<file path="config.mk">
export PLATFORM = asap7
export DESIGN_NAME = pc_fetch_unit
export DESIGN_NICKNAME = d
export VERILOG_FILES = /design/src/rtl/pc_fetch_unit_pkg.sv /design/src/rtl/pc_fetch_unit_next_pc_sel.sv /design/src/rtl/pc_fetch_unit.sv
export SDC_FILE = /design/constraint.sdc
export NUM_CORES = 1
export LEC_CHECK = 0
export BUFFER_PORTS_ARGS = -buffer_cell BUFx2_ASAP7_75t_R
export CELL_PAD_IN_SITES_DETAIL_PLACEMENT = 2
export CELL_PAD_IN_SITES_GLOBAL_PLACEMENT = 2
export CORE_MARGIN = 1
export CORE_UTILIZATION = 30
export CORNER = WC
export DETAILED_ROUTE_END_ITERATION = 8
export MAX_ROUTING_LAYER = M5
export PLACE_DENSITY_LB_ADDON = 0.2
export REMOVE_ABC_BUFFERS = 1
export SYNTH_ARGS = -nofsm -noshare
export SYNTH_HDL_FRONTEND = slang
export SYNTH_SLANG_ARGS = --single-unit
</file>
<file path="constraint.sdc">
# times in ps, capacitances in fF
create_clock -name clk -period 750 [get_ports clk]
set_input_delay 112.5 -clock clk [delete_from_list [all_inputs] [get_ports clk]]
set_output_delay 112.5 -clock clk [all_outputs]
set_load 2 [all_outputs]
</file>
<file path="src/rtl/pc_fetch_unit_pkg.sv">
// Shared encodings for the fetch path: next-PC select codes (also driven by the
// branch control stage) and the fetch FSM state enum.
package pc_fetch_unit_pkg;

   localparam logic [1:0] BR_ALU_OUT = 2'b00;
   localparam logic [1:0] BR_PC_IMM  = 2'b01;
   localparam logic [1:0] BR_PC_4    = 2'b10;

   typedef enum logic [2:0] {
      ST_BOOT = 3'd0,
      ST_REQ  = 3'd1,
      ST_WAIT = 3'd2,
      ST_HOLD = 3'd3,
      ST_HALT = 3'd4
   } fetch_state_t;

endpackage

</file>
<file path="src/rtl/pc_fetch_unit_next_pc_sel.sv">
// Combinational next-PC mux plus alignment check of the selected target.
module next_pc_sel
   import pc_fetch_unit_pkg::*;
#(
   parameter int XLEN = 32
) (
   input  logic [1:0]      branch_ctrl,
   input  logic [XLEN-1:0] alu_out,
   input  logic [XLEN-1:0] pc_imm,
   input  logic [XLEN-1:0] pc_plus4,
   output logic [XLEN-1:0] next_pc,
   output logic            misaligned
);

   // JALR target drops bit 0, so that bit of alu_out is intentionally unused.
   logic unused_alu_bit0;
   assign unused_alu_bit0 = alu_out[0];

   always_comb begin
      next_pc = pc_plus4;
      case (branch_ctrl)
         BR_ALU_OUT: next_pc = {alu_out[XLEN-1:1], 1'b0};
         BR_PC_IMM:  next_pc = pc_imm;
         default:    next_pc = pc_plus4;
      endcase
   end

   assign misaligned = |next_pc[1:0];

endmodule

</file>
<file path="src/rtl/pc_fetch_unit.sv">
// Instruction fetch unit: one outstanding fetch at a time, holds the fetched
// instruction until retired, then steers the PC; halts on a misaligned target.
//
// Handshakes: imem_req/imem_gnt is valid/ready (request and address held stable
// until gnt); imem_rvalid is only honoured in WAIT; inst_valid/inst_ready is
// valid/ready with inst stable while valid and ready low.
module pc_fetch_unit
   import pc_fetch_unit_pkg::*;
#(
   parameter int              XLEN     = 32,
   parameter logic [XLEN-1:0] RESET_PC = '0
) (
   input  logic            clk,
   input  logic            rst,
   input  logic [1:0]      branch_ctrl,
   input  logic [XLEN-1:0] alu_out,
   input  logic [XLEN-1:0] pc_imm,
   output logic [XLEN-1:0] pc,
   output logic [XLEN-1:0] pc_plus4,
   output logic            imem_req,
   output logic [XLEN-1:0] imem_addr,
   input  logic            imem_gnt,
   input  logic            imem_rvalid,
   input  logic [XLEN-1:0] imem_rdata,
   output logic [XLEN-1:0] inst,
   output logic            inst_valid,
   input  logic            inst_ready,
   output logic            misalign_err,
   output logic [2:0]      fsm_state
);

   fetch_state_t    state;
   fetch_state_t    state_next;
   logic [XLEN-1:0] pc_q;
   logic [XLEN-1:0] inst_q;
   logic            err_q;
   logic [XLEN-1:0] next_pc;
   logic            next_misaligned;
   logic            retire;

   assign pc_plus4  = pc_q + XLEN'(4);
   assign pc        = pc_q;
   assign imem_addr = pc_q;
   assign inst      = inst_q;
   assign misalign_err = err_q;
   assign fsm_state = state;
   assign retire    = (state == ST_HOLD) && inst_ready;

   next_pc_sel #(.XLEN(XLEN)) u_next_pc_sel (
      .branch_ctrl (branch_ctrl),
      .alu_out     (alu_out),
      .pc_imm      (pc_imm),
      .pc_plus4    (pc_plus4),
      .next_pc     (next_pc),
      .misaligned  (next_misaligned)
   );

   always_ff @(posedge clk) begin
      if (rst) begin
         state <= ST_BOOT;
      end else begin
         state <= state_next;
      end
   end

   always_comb begin
      state_next = state;
      case (state)
         ST_BOOT: state_next = ST_REQ;
         ST_REQ:  if (imem_gnt)    state_next = ST_WAIT;
         ST_WAIT: if (imem_rvalid) state_next = ST_HOLD;
         ST_HOLD: if (inst_ready)  state_next = next_misaligned ? ST_HALT : ST_REQ;
         ST_HALT: state_next = ST_HALT;
         default: state_next = ST_BOOT;
      endcase
   end

   always_comb begin
      imem_req   = 1'b0;
      inst_valid = 1'b0;
      case (state)
         ST_REQ:  imem_req   = 1'b1;
         ST_HOLD: inst_valid = 1'b1;
         default: ;
      endcase
   end

   // A misaligned target leaves pc pointing at the instruction that produced it.
   always_ff @(posedge clk) begin
      if (rst) begin
         pc_q   <= RESET_PC;
         inst_q <= '0;
         err_q  <= 1'b0;
      end else begin
         if ((state == ST_WAIT) && imem_rvalid) begin
            inst_q <= imem_rdata;
         end
         if (retire) begin
            if (next_misaligned) begin
               err_q <= 1'b1;
            end else begin
               pc_q <= next_pc;
            end
         end
      end
   end

endmodule
</file>
Yosys cells after proc, flatten, opt, wreduce, memory -nomap -nowiden
Index checks and enable logic that the tools add are counted.
W data, S select, Z words.
- bits in registers: 68
- input port bits: 103
- output and inout bits: 134
- word-level logic and storage cells: 30
- add/sub/neg operators: 1
- eq/ne operators: 8
- muxes and demuxes: 8
- bitwise gates (word level): 1
- reductions and logical operators: 8
- operators with widths (operator ; count):
    $pmux W32 S2 ; 1
    $add A32 B3 Y32 const B ; 1
    $pmux W3 S5 ; 1
    $mux W3 ; 4
    $eq A3 B2 Y1 const B ; 2
    $ne A2 B2 Y1 const B ; 3
    $reduce_and A2 Y1 ; 2
    $eq A3 B1 Y1 const B ; 1
    $eq A3 B3 Y1 const B ; 1
    $logic_not A3 Y1 ; 1
    $reduce_and A3 Y1 ; 1
    $eq A2 B1 Y1 const B ; 1
    $logic_and A1 B1 Y1 ; 2
    $logic_not A2 Y1 ; 1
    $mux W1 ; 2
    $reduce_or A2 Y1 ; 1
    $not A1 Y1 ; 1

Longest topological paths before layout
Gate-level depths: netlist (run 1).
- depth after elaboration: 6
- mapped depth: 9
- depth with buffers taken out: 6

Modules after synthesis
A second synthesis (run 1) with hierarchy kept.
- cell total of the unflattened synthesis: 614
- area, all modules: 66.981 µm²
- by module, submodules not included (module ; times used ; cells an instance ; area each (µm²) ; seq. area each (µm²)):
    pc_fetch_unit ; 1 ; 472 ; 54.500 ; 19.829
    next_pc_sel ; 1 ; 142 ; 12.480 ; 0.000

Least setup slack after synthesis (run 1)
OpenSTA, ideal clock, no wires.
- kind: register to output
- start point: register pc_q[5], in the netlist imem_addr[5]
- end point: output port pc_plus4[31]
- arrival time: 446.3 ps
- required time: 637.5 ps
- setup slack: 191.2 ps
- stages on the path, launching flop included: 7
- path buffers: 1
- cells stage by stage: DFFHQNx1 > OR5x1 > BUFx6f > OR4x2 > NOR3x1 > AND2x2 > XNOR2x2
- longest elaborated chain between the ends: 1
- RTL lines (item ; line ; RTL):
    start, declared ; pc_fetch_unit.sv:34 ; logic [XLEN-1:0] pc_q;
    start signal, assigned ; pc_fetch_unit.sv:102 ; pc_q <= next_pc;
    $add A32 B3 Y32 ; pc_fetch_unit.sv:41 ; assign pc_plus4 = pc_q + XLEN'(4);
    end, declared ; pc_fetch_unit.sv:19 ; output logic [XLEN-1:0] pc_plus4,
No other way between the ends.

Worst setup path after layout (run 1)
- start point: register pc_q[4], in the netlist imem_addr[4]
- end point: output port pc_plus4[31]
The elaborated chain is that of the path after synthesis.

==> results of run 1 <==
==> layer usage <==
layer | up-vias | track usage | routed length (µm)
M7 | - | - | 0
M3 | 336 | 0.1688 | 936
M2 | 3064 | 0.1923 | 865
M6 | 0 | - | 0
M1 | 2259 | - | -
M4 | 109 | 0.04205 | 203
M5 | 0 | 0.02313 | 96
==> metrics by stage <==
step | instance area [µm²] | setup slack [ps] | total power, mW
2_1_floorplan | 58.76 | 142.9 | 0.1131
3_3_place_gp | 79.81 | 118.5 | 0.1299
3_5_place_dp | 79.81 | 115.1 | 0.1303
4_1_cts | 81.43 | 4.070 | 0.1859
5_1_grt | 81.59 | 12.72 | 0.1903
6_report | 81.59 | 37.00 | 0.1844
==> state kept, by name (all words and copies together) (netlist names) <==
signal,flops
fsm_state,3
imem_addr,32
inst,32
misalign_err,1
==> power by group <==
part / switching [mW] / total [mW] / internal [mW]
Combinational: 0.0173 / 0.0372 / 0.0189
Clock: 0.0331 / 0.0580 / 0.0249
Sequential: 0.00133 / 0.0892 / 0.0877
==> cells in the mapped netlist (2+ instances only) <==
| master | instances | area share |
|---|---|---|
| BUFx6f | 2 | 0.0043 |
| OR2x2 | 13 | 0.017 |
| AOI211x1 | 2 | 0.0052 |
| BUFx2 | 117 | 0.13 |
| OR4x2 | 2 | 0.0034 |
| DFFHQNx1 | 68 | 0.29 |
| NOR3x1 | 2 | 0.0047 |
| INVx1 | 76 | 0.049 |
| AND4x1 | 3 | 0.0045 |
| OR5x1 | 4 | 0.0069 |
| OA21x2 | 15 | 0.023 |
| AO21x1 | 83 | 0.11 |
| NAND2x1 | 24 | 0.031 |
| OAI21x1 | 7 | 0.012 |
| OR4x1 | 10 | 0.015 |
| OA211x2 | 54 | 0.093 |
| OR3x1 | 34 | 0.044 |
| AND3x1 | 10 | 0.013 |
| AND2x2 | 35 | 0.045 |
| XNOR2x2 | 18 | 0.043 |
| NOR2x1 | 12 | 0.015 |
| AOI21x1 | 12 | 0.021 |
| AO32x1 | 4 | 0.0069 |
==> logic make-up after synthesis <==
| family | Yosys count | share of synthesized area |
|---|---|---|
| buf+inv | 198 | 0.1831 |
| compound gates | 179 | 0.2736 |
| simple gates | 151 | 0.2033 |
| flops | 68 | 0.2925 |
| xor+xnor | 20 | 0.04754 |
==> final timing paths <==
| path | start | to | slack, ps | cells after the start |
|---|---|---|---|---|
| setup / recovery | imem_addr[4] | pc_plus4[31] | 37 | 6 |
| hold / removal | imem_rdata[14] | inst[14] | 65 | 2 |
| setup reg to reg | fsm_state[1] | imem_addr[29] | 209 | 6 |
| hold reg to reg | misalign_err | misalign_err | 98 | 2 |
==> worst max-delay path, stage by stage (launching register included) <==
cell and delay (ps):
DFFHQNx1 100, OR5x2 125, OR4x2 103, NOR3x1 48, AND2x2 45, XNOR2x2 52, BUFx2 34
==> repair_timing <==
item	in CTS	in global routing
setup endpoints to repair	0	3
gates resized for setup	0	1
setup buffers	0	2
==> final cells by class <==
class	instances	share of cell area
clock buffers	11	0.01465
well taps	110	0.03931
clock inverters	5	0.005182
multi-input cells	350	0.4358
inverters	77	0.04182
repair buffers	246	0.2202
flip-flops and latches	68	0.2430
==> metrics.txt, run 1 <==
# TYPE chip_impl_metric gauge
chip_impl_metric{name="diodes",unit=""} 0
chip_impl_metric{name="drt-wirelength-per-cell",unit="µm"} 2.423
chip_impl_metric{name="cts-hold-fix-buffers",unit=""} 0
chip_impl_metric{name="stdcell_count",unit=""} 867
chip_impl_metric{name="synthDistinctLibCells",unit=""} 32
chip_impl_info{name="worst-setup-path-type",value="reg2out"} 1
chip_impl_metric{name="first_pass_iters",unit=""} 3
chip_impl_metric{name="floorplan.die.width",unit="µm"} 17.03
chip_impl_info{name="layout.cells.most_common_list",value="BUFx2, AO21x1, INVx1, DFFHQNx1, OA211x2"} 1
chip_impl_metric{name="gr-usage-all-layers",unit=""} 0.1133
chip_impl_metric{name="timing.critical_path.required",unit="ps"} 638
chip_impl_metric{name="cp.arrival",unit="ps"} 601
chip_impl_metric{name="yosysSeqAreaShare",unit=""} 0.2925
chip_impl_info{name="mostFrequentLayoutCell",value="BUFx2"} 1
chip_impl_metric{name="pin_count",unit=""} 237
chip_impl_metric{name="cts.path.max_buffers",unit=""} 2
chip_impl_metric{name="placementRows",unit=""} 55
chip_impl_metric{name="place_hpwl",unit="µm"} 1617
chip_impl_metric{name="mappedNetlistArea",unit="µm²"} 67.78
chip_impl_metric{name="setup-violations-final",unit=""} 0
chip_impl_metric{name="maxClockFrequency",unit="MHz"} 1403
chip_impl_metric{name="clkTransAtPathRegs",unit="ps"} 37
chip_impl_metric{name="cts_htree_levels",unit=""} 3
chip_impl_metric{name="antenna_violating_nets_post_route",unit=""} 0
chip_impl_metric{name="syn-instance-count",unit=""} 616
chip_impl_metric{name="maxSlewViolCount",unit=""} 0
chip_impl_metric{name="postSynthAreaPerCell",unit="µm²"} 0.1100
chip_impl_metric{name="finalCriticalPeriod",unit="ps"} 713.0
chip_impl_metric{name="ys_ff_latch",unit=""} 68
chip_impl_metric{name="clock_latency",unit="ps"} 93
chip_impl_metric{name="final-seq-area",unit="µm²"} 19.83
chip_impl_metric{name="timing.critical_path.fanout_max",unit=""} 11
chip_impl_metric{name="area_delta_synth_final",unit="%"} 20.37
chip_impl_info{name="setup_repair_after_global_routing_missed_its_margin",value="false"} 1
chip_impl_info{name="run_status",value="finished clean"} 1
chip_impl_info{name="worst_hold_path_type",value="in2reg"} 1
chip_impl_metric{name="grt_overflow",unit=""} 0
chip_impl_metric{name="max-slew-margin-rel",unit=""} 0.3965
chip_impl_metric{name="avgViaCountPerCell",unit=""} 6.653
chip_impl_metric{name="dpl.cell_count",unit=""} 849
chip_impl_metric{name="grt_start_max_net_pins",unit=""} 36
chip_impl_metric{name="place_congestion",unit=""} 0.5936
chip_impl_metric{name="totalWireLength",unit="µm"} 2101
chip_impl_metric{name="die_height",unit="µm"} 17.03
chip_impl_metric{name="min_period_over_period",unit=""} 0.9507
chip_impl_metric{name="layout-drive-gt1-share",unit=""} 0.5376
chip_impl_metric{name="routed-via-count",unit=""} 5768
chip_impl_metric{name="grt_first_pass_wirelength",unit="µm"} 3168
chip_impl_metric{name="post_detailed_route_drc_marker_count",unit=""} 0
chip_impl_metric{name="detail_route.iter0.violations",unit=""} 77
chip_impl_metric{name="fin_tns_setup",unit="ps"} 0
chip_impl_metric{name="multi_input_area",unit="µm²"} 35.56
chip_impl_metric{name="design.die.area",unit="µm²"} 290.1
chip_impl_metric{name="layout.core_utilization",unit=""} 0.3673
chip_impl_info{name="worstSetupEndpointType",value="output pin"} 1
chip_impl_metric{name="cts_inserted_buffers",unit=""} 9
chip_impl_metric{name="finalHoldViolations",unit=""} 0
chip_impl_metric{name="effective_utilization_at_floorplan",unit=""} 0.3052
chip_impl_metric{name="final_net_count",unit=""} 855
chip_impl_metric{name="powerDensity",unit="mW/mm²"} 2260
chip_impl_metric{name="drv_cap",unit=""} 0
chip_impl_metric{name="floorplan.core_area",unit="µm²"} 222.1
chip_impl_metric{name="number_of_global_route_vias_before_repair",unit=""} 6113
chip_impl_info{name="worst_setup_path_start_kind",value="register"} 1
chip_impl_metric{name="clock-skew-final",unit="ps"} 6.453
chip_impl_metric{name="port_buffers",unit=""} 235
chip_impl_metric{name="static-leakage-power",unit="nW"} 1212
chip_impl_metric{name="yosysWarningCount",unit=""} 1
chip_impl_info{name="cts_tree",value="done"} 1
chip_impl_metric{name="actual_slew_at_the_worst_max_slew_pin",unit="ps"} 193.1
chip_impl_metric{name="vdd.ir_drop.worst",unit="mV"} 0.7712
chip_impl_metric{name="synth-async-reset-ratio",unit=""} 0
chip_impl_info{name="postSynth.topFlopCell",value="DFFHQNx1"} 1
chip_impl_metric{name="fin_worst_hold_slack",unit="ps"} 64.94
chip_impl_info{name="clock_tree.root_cell",value="BUFx4"} 1
chip_impl_metric{name="tritoncts_num_sinks",unit=""} 68
chip_impl_metric{name="number_of_filler_instances_in_the_final_layout",unit=""} 1451
Note: power is estimated with default switching activity, not from simulation.
==> run 2, diff against run 1 <==
--- a/config.mk
+++ b/config.mk
@@ -6,8 +6,6 @@
 export NUM_CORES = 1
 export LEC_CHECK = 0
 export BUFFER_PORTS_ARGS = -buffer_cell BUFx2_ASAP7_75t_R
-export CELL_PAD_IN_SITES_DETAIL_PLACEMENT = 2
-export CELL_PAD_IN_SITES_GLOBAL_PLACEMENT = 2
 export CORE_MARGIN = 1
 export CORE_UTILIZATION = 30
 export CORNER = WC
==> constraint.sdc (replaced) <==
# times in ps, capacitances in fF
create_clock -name clk -period 750 [get_ports clk]
set_input_delay 37.5 -clock clk [delete_from_list [all_inputs] [get_ports clk]]
set_output_delay 37.5 -clock clk [all_outputs]
set_load 2 [all_outputs]
==> run 2 against run 1 <==
  * Clock power increased by 19%
  * Critical path type unchanged
  * Global-route usage decreased by 1.1 points
  * Combinational power increased by 5%
  * Clock skew decreased by 0.40 ps
  * Via count increased by 2.0%
  * Sequential power about the same
==> metrics.txt, run 2 (synthesis results as in run 1) <==
# TYPE chip_impl_metric gauge
chip_impl_metric{name="p_seq_frac",unit=""} 0.452
chip_impl_metric{name="min_period_over_period",unit=""} 0.8881
chip_impl_metric{name="timing.reg2reg.setup_slack",unit="ps"} 193
chip_impl_metric{name="area_delta_synth_final",unit="%"} 24.07
chip_impl_metric{name="power.share.combinational",unit=""} 0.199
chip_impl_metric{name="design_power_total",unit="µW"} 197.3
chip_impl_info{name="crit_path_top_delay_cell",value="OR5x1"} 1
chip_impl_metric{name="cp.arrival",unit="ps"} 629
chip_impl_metric{name="fin_tns_setup",unit="ps"} 0
chip_impl_metric{name="place_congestion",unit=""} 0.5864
chip_impl_metric{name="design.die.area",unit="µm²"} 290.1
chip_impl_metric{name="detail_route.iter0.violations",unit=""} 92
chip_impl_metric{name="die_height",unit="µm"} 17.03
chip_impl_metric{name="post_dp_cell_area",unit="µm²"} 79.72
chip_impl_info{name="mostFrequentLayoutCell",value="BUFx2"} 1
chip_impl_metric{name="gr-usage-all-layers",unit=""} 0.1023
chip_impl_metric{name="first_pass_iters",unit=""} 3
chip_impl_info{name="worst_setup_path_start_kind",value="register"} 1
chip_impl_metric{name="grt_overflow",unit=""} 0
chip_impl_metric{name="p_int",unit="µW"} 144.7
chip_impl_metric{name="effective_utilization_at_floorplan",unit=""} 0.3052
chip_impl_metric{name="grt_start_max_net_pins",unit=""} 35
chip_impl_info{name="worstSetupEndpointType",value="output pin"} 1
chip_impl_info{name="worst-setup-path-type",value="reg2out"} 1
chip_impl_metric{name="actual_slew_at_the_worst_max_slew_pin",unit="ps"} 186.6
chip_impl_metric{name="stdcell_count",unit=""} 896
chip_impl_metric{name="clock-skew-final",unit="ps"} 6.056
chip_impl_info{name="worstPathCellList",value="OR5x1, OR4x2, NOR3x1, AND2x2, XNOR2x2, BUFx2"} 1
chip_impl_metric{name="final_design_area_no_fill",unit="µm²"} 84.10
chip_impl_metric{name="vdd.ir_drop.worst",unit="mV"} 0.8056
chip_impl_metric{name="cts.path.max_buffers",unit=""} 2
chip_impl_metric{name="drt-wirelength-per-cell",unit="µm"} 2.171
chip_impl_metric{name="tritoncts_num_sinks",unit=""} 68
chip_impl_info{name="cts_tree",value="done"} 1
chip_impl_info{name="layout.cells.most_common_list",value="BUFx2, AO21x1, INVx1, DFFHQNx1, OA211x2"} 1
chip_impl_metric{name="post_cts.repair.setup_buffers",unit=""} 0
chip_impl_metric{name="maxSlewViolCount",unit=""} 0
chip_impl_metric{name="clock_latency",unit="ps"} 93
chip_impl_metric{name="avgViaCountPerCell",unit=""} 6.569
chip_impl_info{name="setup_repair_after_global_routing_missed_its_margin",value="false"} 1
chip_impl_metric{name="totalWireLength",unit="µm"} 1945
chip_impl_metric{name="final-seq-area",unit="µm²"} 19.83
chip_impl_metric{name="floorplan.die.width",unit="µm"} 17.03
chip_impl_metric{name="drv_cap",unit=""} 0
chip_impl_metric{name="dpl.cell_count",unit=""} 848
chip_impl_metric{name="netSwitchingPower",unit="µW"} 51.33
chip_impl_metric{name="place_hpwl",unit="µm"} 1462
chip_impl_metric{name="multi_input_area",unit="µm²"} 35.55
chip_impl_metric{name="critical-path-max-stage-delay",unit="ps"} 135
chip_impl_metric{name="layout.core_utilization",unit=""} 0.3786
chip_impl_metric{name="finalCriticalPeriod",unit="ps"} 666.1
chip_impl_metric{name="powerDensity",unit="mW/mm²"} 2346
chip_impl_metric{name="number_of_filler_instances_in_the_final_layout",unit=""} 1163
chip_impl_metric{name="power.share.switching",unit=""} 0.2602
chip_impl_metric{name="post_detailed_route_drc_marker_count",unit=""} 0
chip_impl_info{name="worst_hold_path_type",value="in2reg"} 1
chip_impl_metric{name="clkTransAtPathRegs",unit="ps"} 34
chip_impl_metric{name="antenna_violating_nets_post_route",unit=""} 0
chip_impl_metric{name="static-leakage-power",unit="nW"} 1248
chip_impl_metric{name="fin_worst_hold_slack",unit="ps"} 8.981
chip_impl_metric{name="cts_inserted_buffers",unit=""} 9
chip_impl_metric{name="floorplan.core_area",unit="µm²"} 222.1
chip_impl_metric{name="placementRows",unit=""} 55
chip_impl_metric{name="port_buffers",unit=""} 235
chip_impl_metric{name="post-route-worst-setup-slack",unit="ps"} 83.93
chip_impl_metric{name="pin_count",unit=""} 237
chip_impl_metric{name="detailedPlace.worstSlack",unit="ps"} 189.2
chip_impl_metric{name="max-slew-margin-rel",unit=""} 0.4169
chip_impl_info{name="run_status",value="finished clean"} 1
chip_impl_info{name="clock_tree.root_cell",value="BUFx4"} 1
chip_impl_metric{name="timing.critical_path.required",unit="ps"} 713
chip_impl_metric{name="maxClockFrequency",unit="MHz"} 1501
chip_impl_metric{name="power.share.clock",unit=""} 0.349
chip_impl_metric{name="timing.critical_path.fanout_max",unit=""} 11
chip_impl_metric{name="grt_first_pass_wirelength",unit="µm"} 2875
chip_impl_metric{name="number_of_global_route_vias_before_repair",unit=""} 5750
chip_impl_metric{name="cts_htree_levels",unit=""} 3
chip_impl_metric{name="routed-via-count",unit=""} 5886
chip_impl_metric{name="final_net_count",unit=""} 884
chip_impl_metric{name="ctsResizeCount",unit=""} 0
chip_impl_metric{name="layout-drive-gt1-share",unit=""} 0.5534
chip_impl_metric{name="diodes",unit=""} 0
chip_impl_metric{name="finalHoldViolations",unit=""} 0
chip_impl_metric{name="cts-hold-fix-buffers",unit=""} 32
chip_impl_metric{name="setup-violations-final",unit=""} 0
run 2: worst max-delay path, delay by kind of cell (launching register included):
family,cells,cell delay [ps]
XOR/XNOR,1,51
buffers and inverters,1,34
AND/OR/NAND/NOR,4,333
flip-flops,1,114
run 2: worst paths after layout:
path | start | endpoint | cells past startpoint
min reg2reg | misalign_err | misalign_err | 2
max reg2reg | imem_addr[5] | imem_addr[21] | 6
max | imem_addr[5] | pc_plus4[31] | 6
min | imem_gnt | fsm_state[0] | 4
run 2: cell type report:
type / count / share of cell area
Multi-Input combinational cell: 350 / 0.4227
Timing Repair Buffer: 275 / 0.2386
Sequential cell: 68 / 0.2358
Inverter: 77 / 0.04057
Tap cell: 110 / 0.03814
Clock buffer: 13 / 0.02080
Clock inverter: 3 / 0.003467
run 2: power groups by stage:
stage               clock [mW]  sequential [mW]  combinational (mW)
global placement             0           0.0926              0.0370
global route            0.0733           0.0892              0.0414
floorplan                    0           0.0925              0.0206
finish                  0.0688           0.0892              0.0392
detailed placement           0           0.0927              0.0372
CTS                     0.0708           0.0892              0.0396
run 2: layer usage:
| layer | vias to the layer above | track usage | wire (µm) |
|---|---|---|---|
| M2 | 3063 | 0.1834 | 812 |
| M6 | 0 | - | 0 |
| M4 | 103 | 0.03410 | 199 |
| M3 | 403 | 0.1461 | 840 |
| M1 | 2317 | - | - |
| M5 | 0 | 0.02256 | 92 |
| M7 | - | - | 0 |
==> run 3, diff against run 2 <==
--- a/config.mk
+++ b/config.mk
@@ -15,4 +15,6 @@
 export REMOVE_ABC_BUFFERS = 1
 export SYNTH_ARGS = -nofsm -noshare
 export SYNTH_HDL_FRONTEND = slang
+export SYNTH_HIERARCHICAL = 1
+export SYNTH_MINIMUM_KEEP_SIZE = 0
 export SYNTH_SLANG_ARGS = --single-unit
==> run 3 against run 2 <==
  * Global-route usage decreased by 0.66 points
  * Register-to-register slack got worse by 79 ps
  * Final area decreased by 1.5%
  * Sequential power increased by 3.9%
  * Largest power group unchanged
  * Largest cell class unchanged
==> metrics.txt, run 3 <==
# TYPE chip_impl_metric gauge
chip_impl_metric{name="grt_first_pass_wirelength",unit="µm"} 2693
chip_impl_metric{name="synth-async-reset-ratio",unit=""} 0
chip_impl_metric{name="area_fraction_in_compound_gates_after_synthesis",unit=""} 0.2222
chip_impl_metric{name="synth-xor-area-share",unit=""} 0.04375
chip_impl_metric{name="grt_start_max_net_pins",unit=""} 38
chip_impl_metric{name="layout.core_utilization",unit=""} 0.3744
chip_impl_metric{name="ys_ff_latch",unit=""} 68
chip_impl_metric{name="ctsResizeCount",unit=""} 0
chip_impl_info{name="synth_comb_area_leader",value="simple AND/OR/NAND/NOR gates"} 1
chip_impl_info{name="mostFrequentLayoutCell",value="BUFx2"} 1
chip_impl_metric{name="power.share.clock",unit=""} 0.329
chip_impl_metric{name="timing.critical_path.fanout_max",unit=""} 8
chip_impl_metric{name="power.share.combinational",unit=""} 0.218
chip_impl_info{name="reg2reg_to",value="imem_addr[31]"} 1
chip_impl_metric{name="actual_slew_at_the_worst_max_slew_pin",unit="ps"} 208.3
chip_impl_metric{name="finalCriticalPeriod",unit="ps"} 689.9
chip_impl_metric{name="min_delay_path_depth",unit=""} 3
chip_impl_metric{name="place_hpwl",unit="µm"} 1335
chip_impl_metric{name="drv_cap",unit=""} 0
chip_impl_info{name="worstSetupEndpointType",value="output pin"} 1
chip_impl_metric{name="fin_tns_setup",unit="ps"} 0
chip_impl_metric{name="area_delta_synth_final",unit="%"} 23.73
chip_impl_metric{name="timing.critical_path.required",unit="ps"} 713
chip_impl_metric{name="syn-instance-count",unit=""} 614
chip_impl_metric{name="placementRows",unit=""} 55
chip_impl_metric{name="routed-via-count",unit=""} 5470
chip_impl_metric{name="final_net_count",unit=""} 876
chip_impl_metric{name="clock_latency",unit="ps"} 93
chip_impl_metric{name="final_design_area_no_fill",unit="µm²"} 82.87
chip_impl_info{name="layout.cells.most_common_list",value="BUFx2, INVx1, AND2x2, DFFHQNx1, NAND2x1"} 1
chip_impl_info{name="cts_tree",value="done"} 1
chip_impl_metric{name="power.share.switching",unit=""} 0.2580
chip_impl_metric{name="yosysSeqAreaShare",unit=""} 0.2960
chip_impl_metric{name="static-leakage-power",unit="nW"} 1290
chip_impl_metric{name="grt_overflow",unit=""} 0
chip_impl_info{name="cp-startpoint",value="imem_addr[2]"} 1
chip_impl_metric{name="p_int",unit="µW"} 150.3
chip_impl_info{name="setup_repair_after_global_routing_missed_its_margin",value="false"} 1
chip_impl_metric{name="stdcell_count",unit=""} 888
chip_impl_metric{name="die_height",unit="µm"} 16.94
chip_impl_metric{name="yosysWarningCount",unit=""} 33
chip_impl_metric{name="post_dp_cell_area",unit="µm²"} 78.28
chip_impl_metric{name="pin_count",unit=""} 237
chip_impl_info{name="reg2reg_from",value="imem_addr[2]"} 1
chip_impl_info{name="synth_most_common_cell",value="BUFx2"} 1
chip_impl_metric{name="mappedNetlistArea",unit="µm²"} 66.98
chip_impl_info{name="synth_common_cells",value="BUFx2, INVx1, AND2x2, DFFHQNx1, NAND2x1"} 1
chip_impl_metric{name="detail_route.iter0.violations",unit=""} 79
chip_impl_metric{name="setup-violations-final",unit=""} 0
chip_impl_metric{name="cts_htree_levels",unit=""} 3
chip_impl_metric{name="effective_utilization_at_floorplan",unit=""} 0.3026
chip_impl_metric{name="design.die.area",unit="µm²"} 287.0
chip_impl_metric{name="drt-wirelength-per-cell",unit="µm"} 1.993
chip_impl_metric{name="post_synthesis_adder_cell_area_fraction",unit=""} 0
chip_impl_metric{name="timing.reg2reg.setup_slack",unit="ps"} 115
chip_impl_metric{name="diodes",unit=""} 0
chip_impl_info{name="yosysTopAreaCell",value="DFFHQNx1"} 1
chip_impl_metric{name="place_congestion",unit=""} 0.6017
chip_impl_info{name="worst_case_hold_path_end_point",value="fsm_state[2]"} 1
chip_impl_metric{name="tritoncts_num_sinks",unit=""} 68
chip_impl_metric{name="clock-skew-final",unit="ps"} 6.967
chip_impl_metric{name="max-slew-margin-rel",unit=""} 0.3491
chip_impl_metric{name="powerDensity",unit="mW/mm²"} 2465
chip_impl_metric{name="yosys.area_share.simple",unit=""} 0.2405
chip_impl_metric{name="vdd.ir_drop.worst",unit="mV"} 0.6644
chip_impl_metric{name="postSynthAreaPerCell",unit="µm²"} 0.1091
chip_impl_metric{name="gr-usage-all-layers",unit=""} 0.09573
chip_impl_metric{name="antenna_violating_nets_post_route",unit=""} 0
chip_impl_metric{name="port_buffers",unit=""} 235
chip_impl_metric{name="detailedPlace.worstSlack",unit="ps"} 112.8
chip_impl_metric{name="multi_input_area",unit="µm²"} 33.93
chip_impl_info{name="worst_setup_path_start_kind",value="register"} 1
chip_impl_metric{name="first_pass_iters",unit=""} 4
chip_impl_metric{name="layout-drive-gt1-share",unit=""} 0.5977
chip_impl_info{name="worst-setup-path-type",value="reg2out"} 1
chip_impl_metric{name="totalWireLength",unit="µm"} 1770
chip_impl_metric{name="synthDistinctLibCells",unit=""} 30
chip_impl_info{name="post_synth_main_area_contributors",value="DFFHQNx1, BUFx2, OA211x2"} 1
chip_impl_metric{name="final-seq-area",unit="µm²"} 19.83
chip_impl_info{name="min-delay-start",value="inst_ready"} 1
chip_impl_metric{name="clkTransAtPathRegs",unit="ps"} 37
chip_impl_metric{name="number_of_global_route_vias_before_repair",unit=""} 5503
chip_impl_metric{name="netSwitchingPower",unit="µW"} 52.71
chip_impl_metric{name="post-route-worst-setup-slack",unit="ps"} 60.11
chip_impl_metric{name="number_of_filler_instances_in_the_final_layout",unit=""} 1136
chip_impl_metric{name="post_detailed_route_drc_marker_count",unit=""} 0
chip_impl_metric{name="p_seq_frac",unit=""} 0.453
chip_impl_metric{name="cts_inserted_buffers",unit=""} 9
chip_impl_metric{name="floorplan.core_area",unit="µm²"} 221.3
chip_impl_metric{name="finalHoldViolations",unit=""} 0
chip_impl_metric{name="maxSlewViolCount",unit=""} 0
chip_impl_metric{name="maxClockFrequency",unit="MHz"} 1450
chip_impl_info{name="run_status",value="finished clean"} 1
chip_impl_metric{name="avgViaCountPerCell",unit=""} 6.160
chip_impl_metric{name="min_period_over_period",unit=""} 0.9198
chip_impl_info{name="worst_hold_path_type",value="in2reg"} 1
chip_impl_metric{name="ff2ff_path_depth",unit=""} 8
chip_impl_metric{name="dpl.cell_count",unit=""} 836
chip_impl_metric{name="cp.arrival",unit="ps"} 652
chip_impl_info{name="postSynth.topFlopCell",value="DFFHQNx1"} 1
chip_impl_metric{name="floorplan.die.width",unit="µm"} 16.94
chip_impl_metric{name="cts.path.max_buffers",unit=""} 2
chip_impl_info{name="clock_tree.root_cell",value="BUFx4"} 1
chip_impl_metric{name="synth_top_cell_area_share",unit=""} 0.2960
## run 3: critical path, cell delays in order (launching register included)
cell      delay [ps]
DFFHQNx1         116
OR5x2            101
OR3x1             69
OR4x1            104
OR5x1             90
XNOR2x1           39
BUFx2             37
## run 3: repair_timing
action,CTS,global route
endpoints found under the hold margin,33,0
setup buffers,0,0
hold buffers,36,0
## run 3: area by class of cell
cell class | count | share of cell area
Multi-Input combinational cell | 339 | 0.4094
Tap cell | 110 | 0.03871
Clock buffer | 14 | 0.02199
Timing Repair Buffer | 282 | 0.2498
Clock inverter | 2 | 0.001759
Inverter | 73 | 0.03906
Sequential cell | 68 | 0.2393
## run 3: kinds of logic (layout without fill, tap and decap cells)
family                 after synthesis  in the layout
AO/OA/AOI/OAI                      143            143
XOR/XNOR                            18             18
buffers and inverters              207            371
flip-flops                          68             68
AND/OR/NAND/NOR                    178            178
## run 3: worst max-delay path by stage
| stage | end | slack [ps] | depth (start not counted) |
|---|---|---|---|
| final | pc_plus4[31] | 60 | 6 |
| after CTS | pc_plus4[31] | 50 | 6 |
| after global routing | pc_plus4[31] | 31 | 6 |
| after global placement | imem_addr[31] | 118 | 8 |
| after floorplan | imem_addr[0] | 18 | 5 |
| after detailed placement | imem_addr[31] | 113 | 8 |
## run 3: per-layer routing
layer	wire length (µm)	vias up	global-route usage
M6	0	0	-
M5	88	0	0.02407
M3	731	360	0.1317
M4	197	104	0.03589
M7	0	-	-
M1	-	2221	-
M2	753	2785	0.1712
## run 3: through the flow
stage	hold slack (ps)	total power, mW
after detailed placement	61.06	0.1383
after global placement	60.69	0.1381
after CTS	3.762	0.2066
final	8.522	0.2043
after floorplan	30.50	0.1217
after global routing	0.4822	0.2116
## run 3: power by group through the flow
stage	Clock, mW	Combinational (mW)	Sequential [mW]
final	0.0672	0.0445	0.0927
after global routing	0.0718	0.0470	0.0928
after CTS	0.0690	0.0450	0.0926
after detailed placement	0	0.0423	0.0961
after global placement	0	0.0421	0.0960
after floorplan	0	0.0260	0.0957
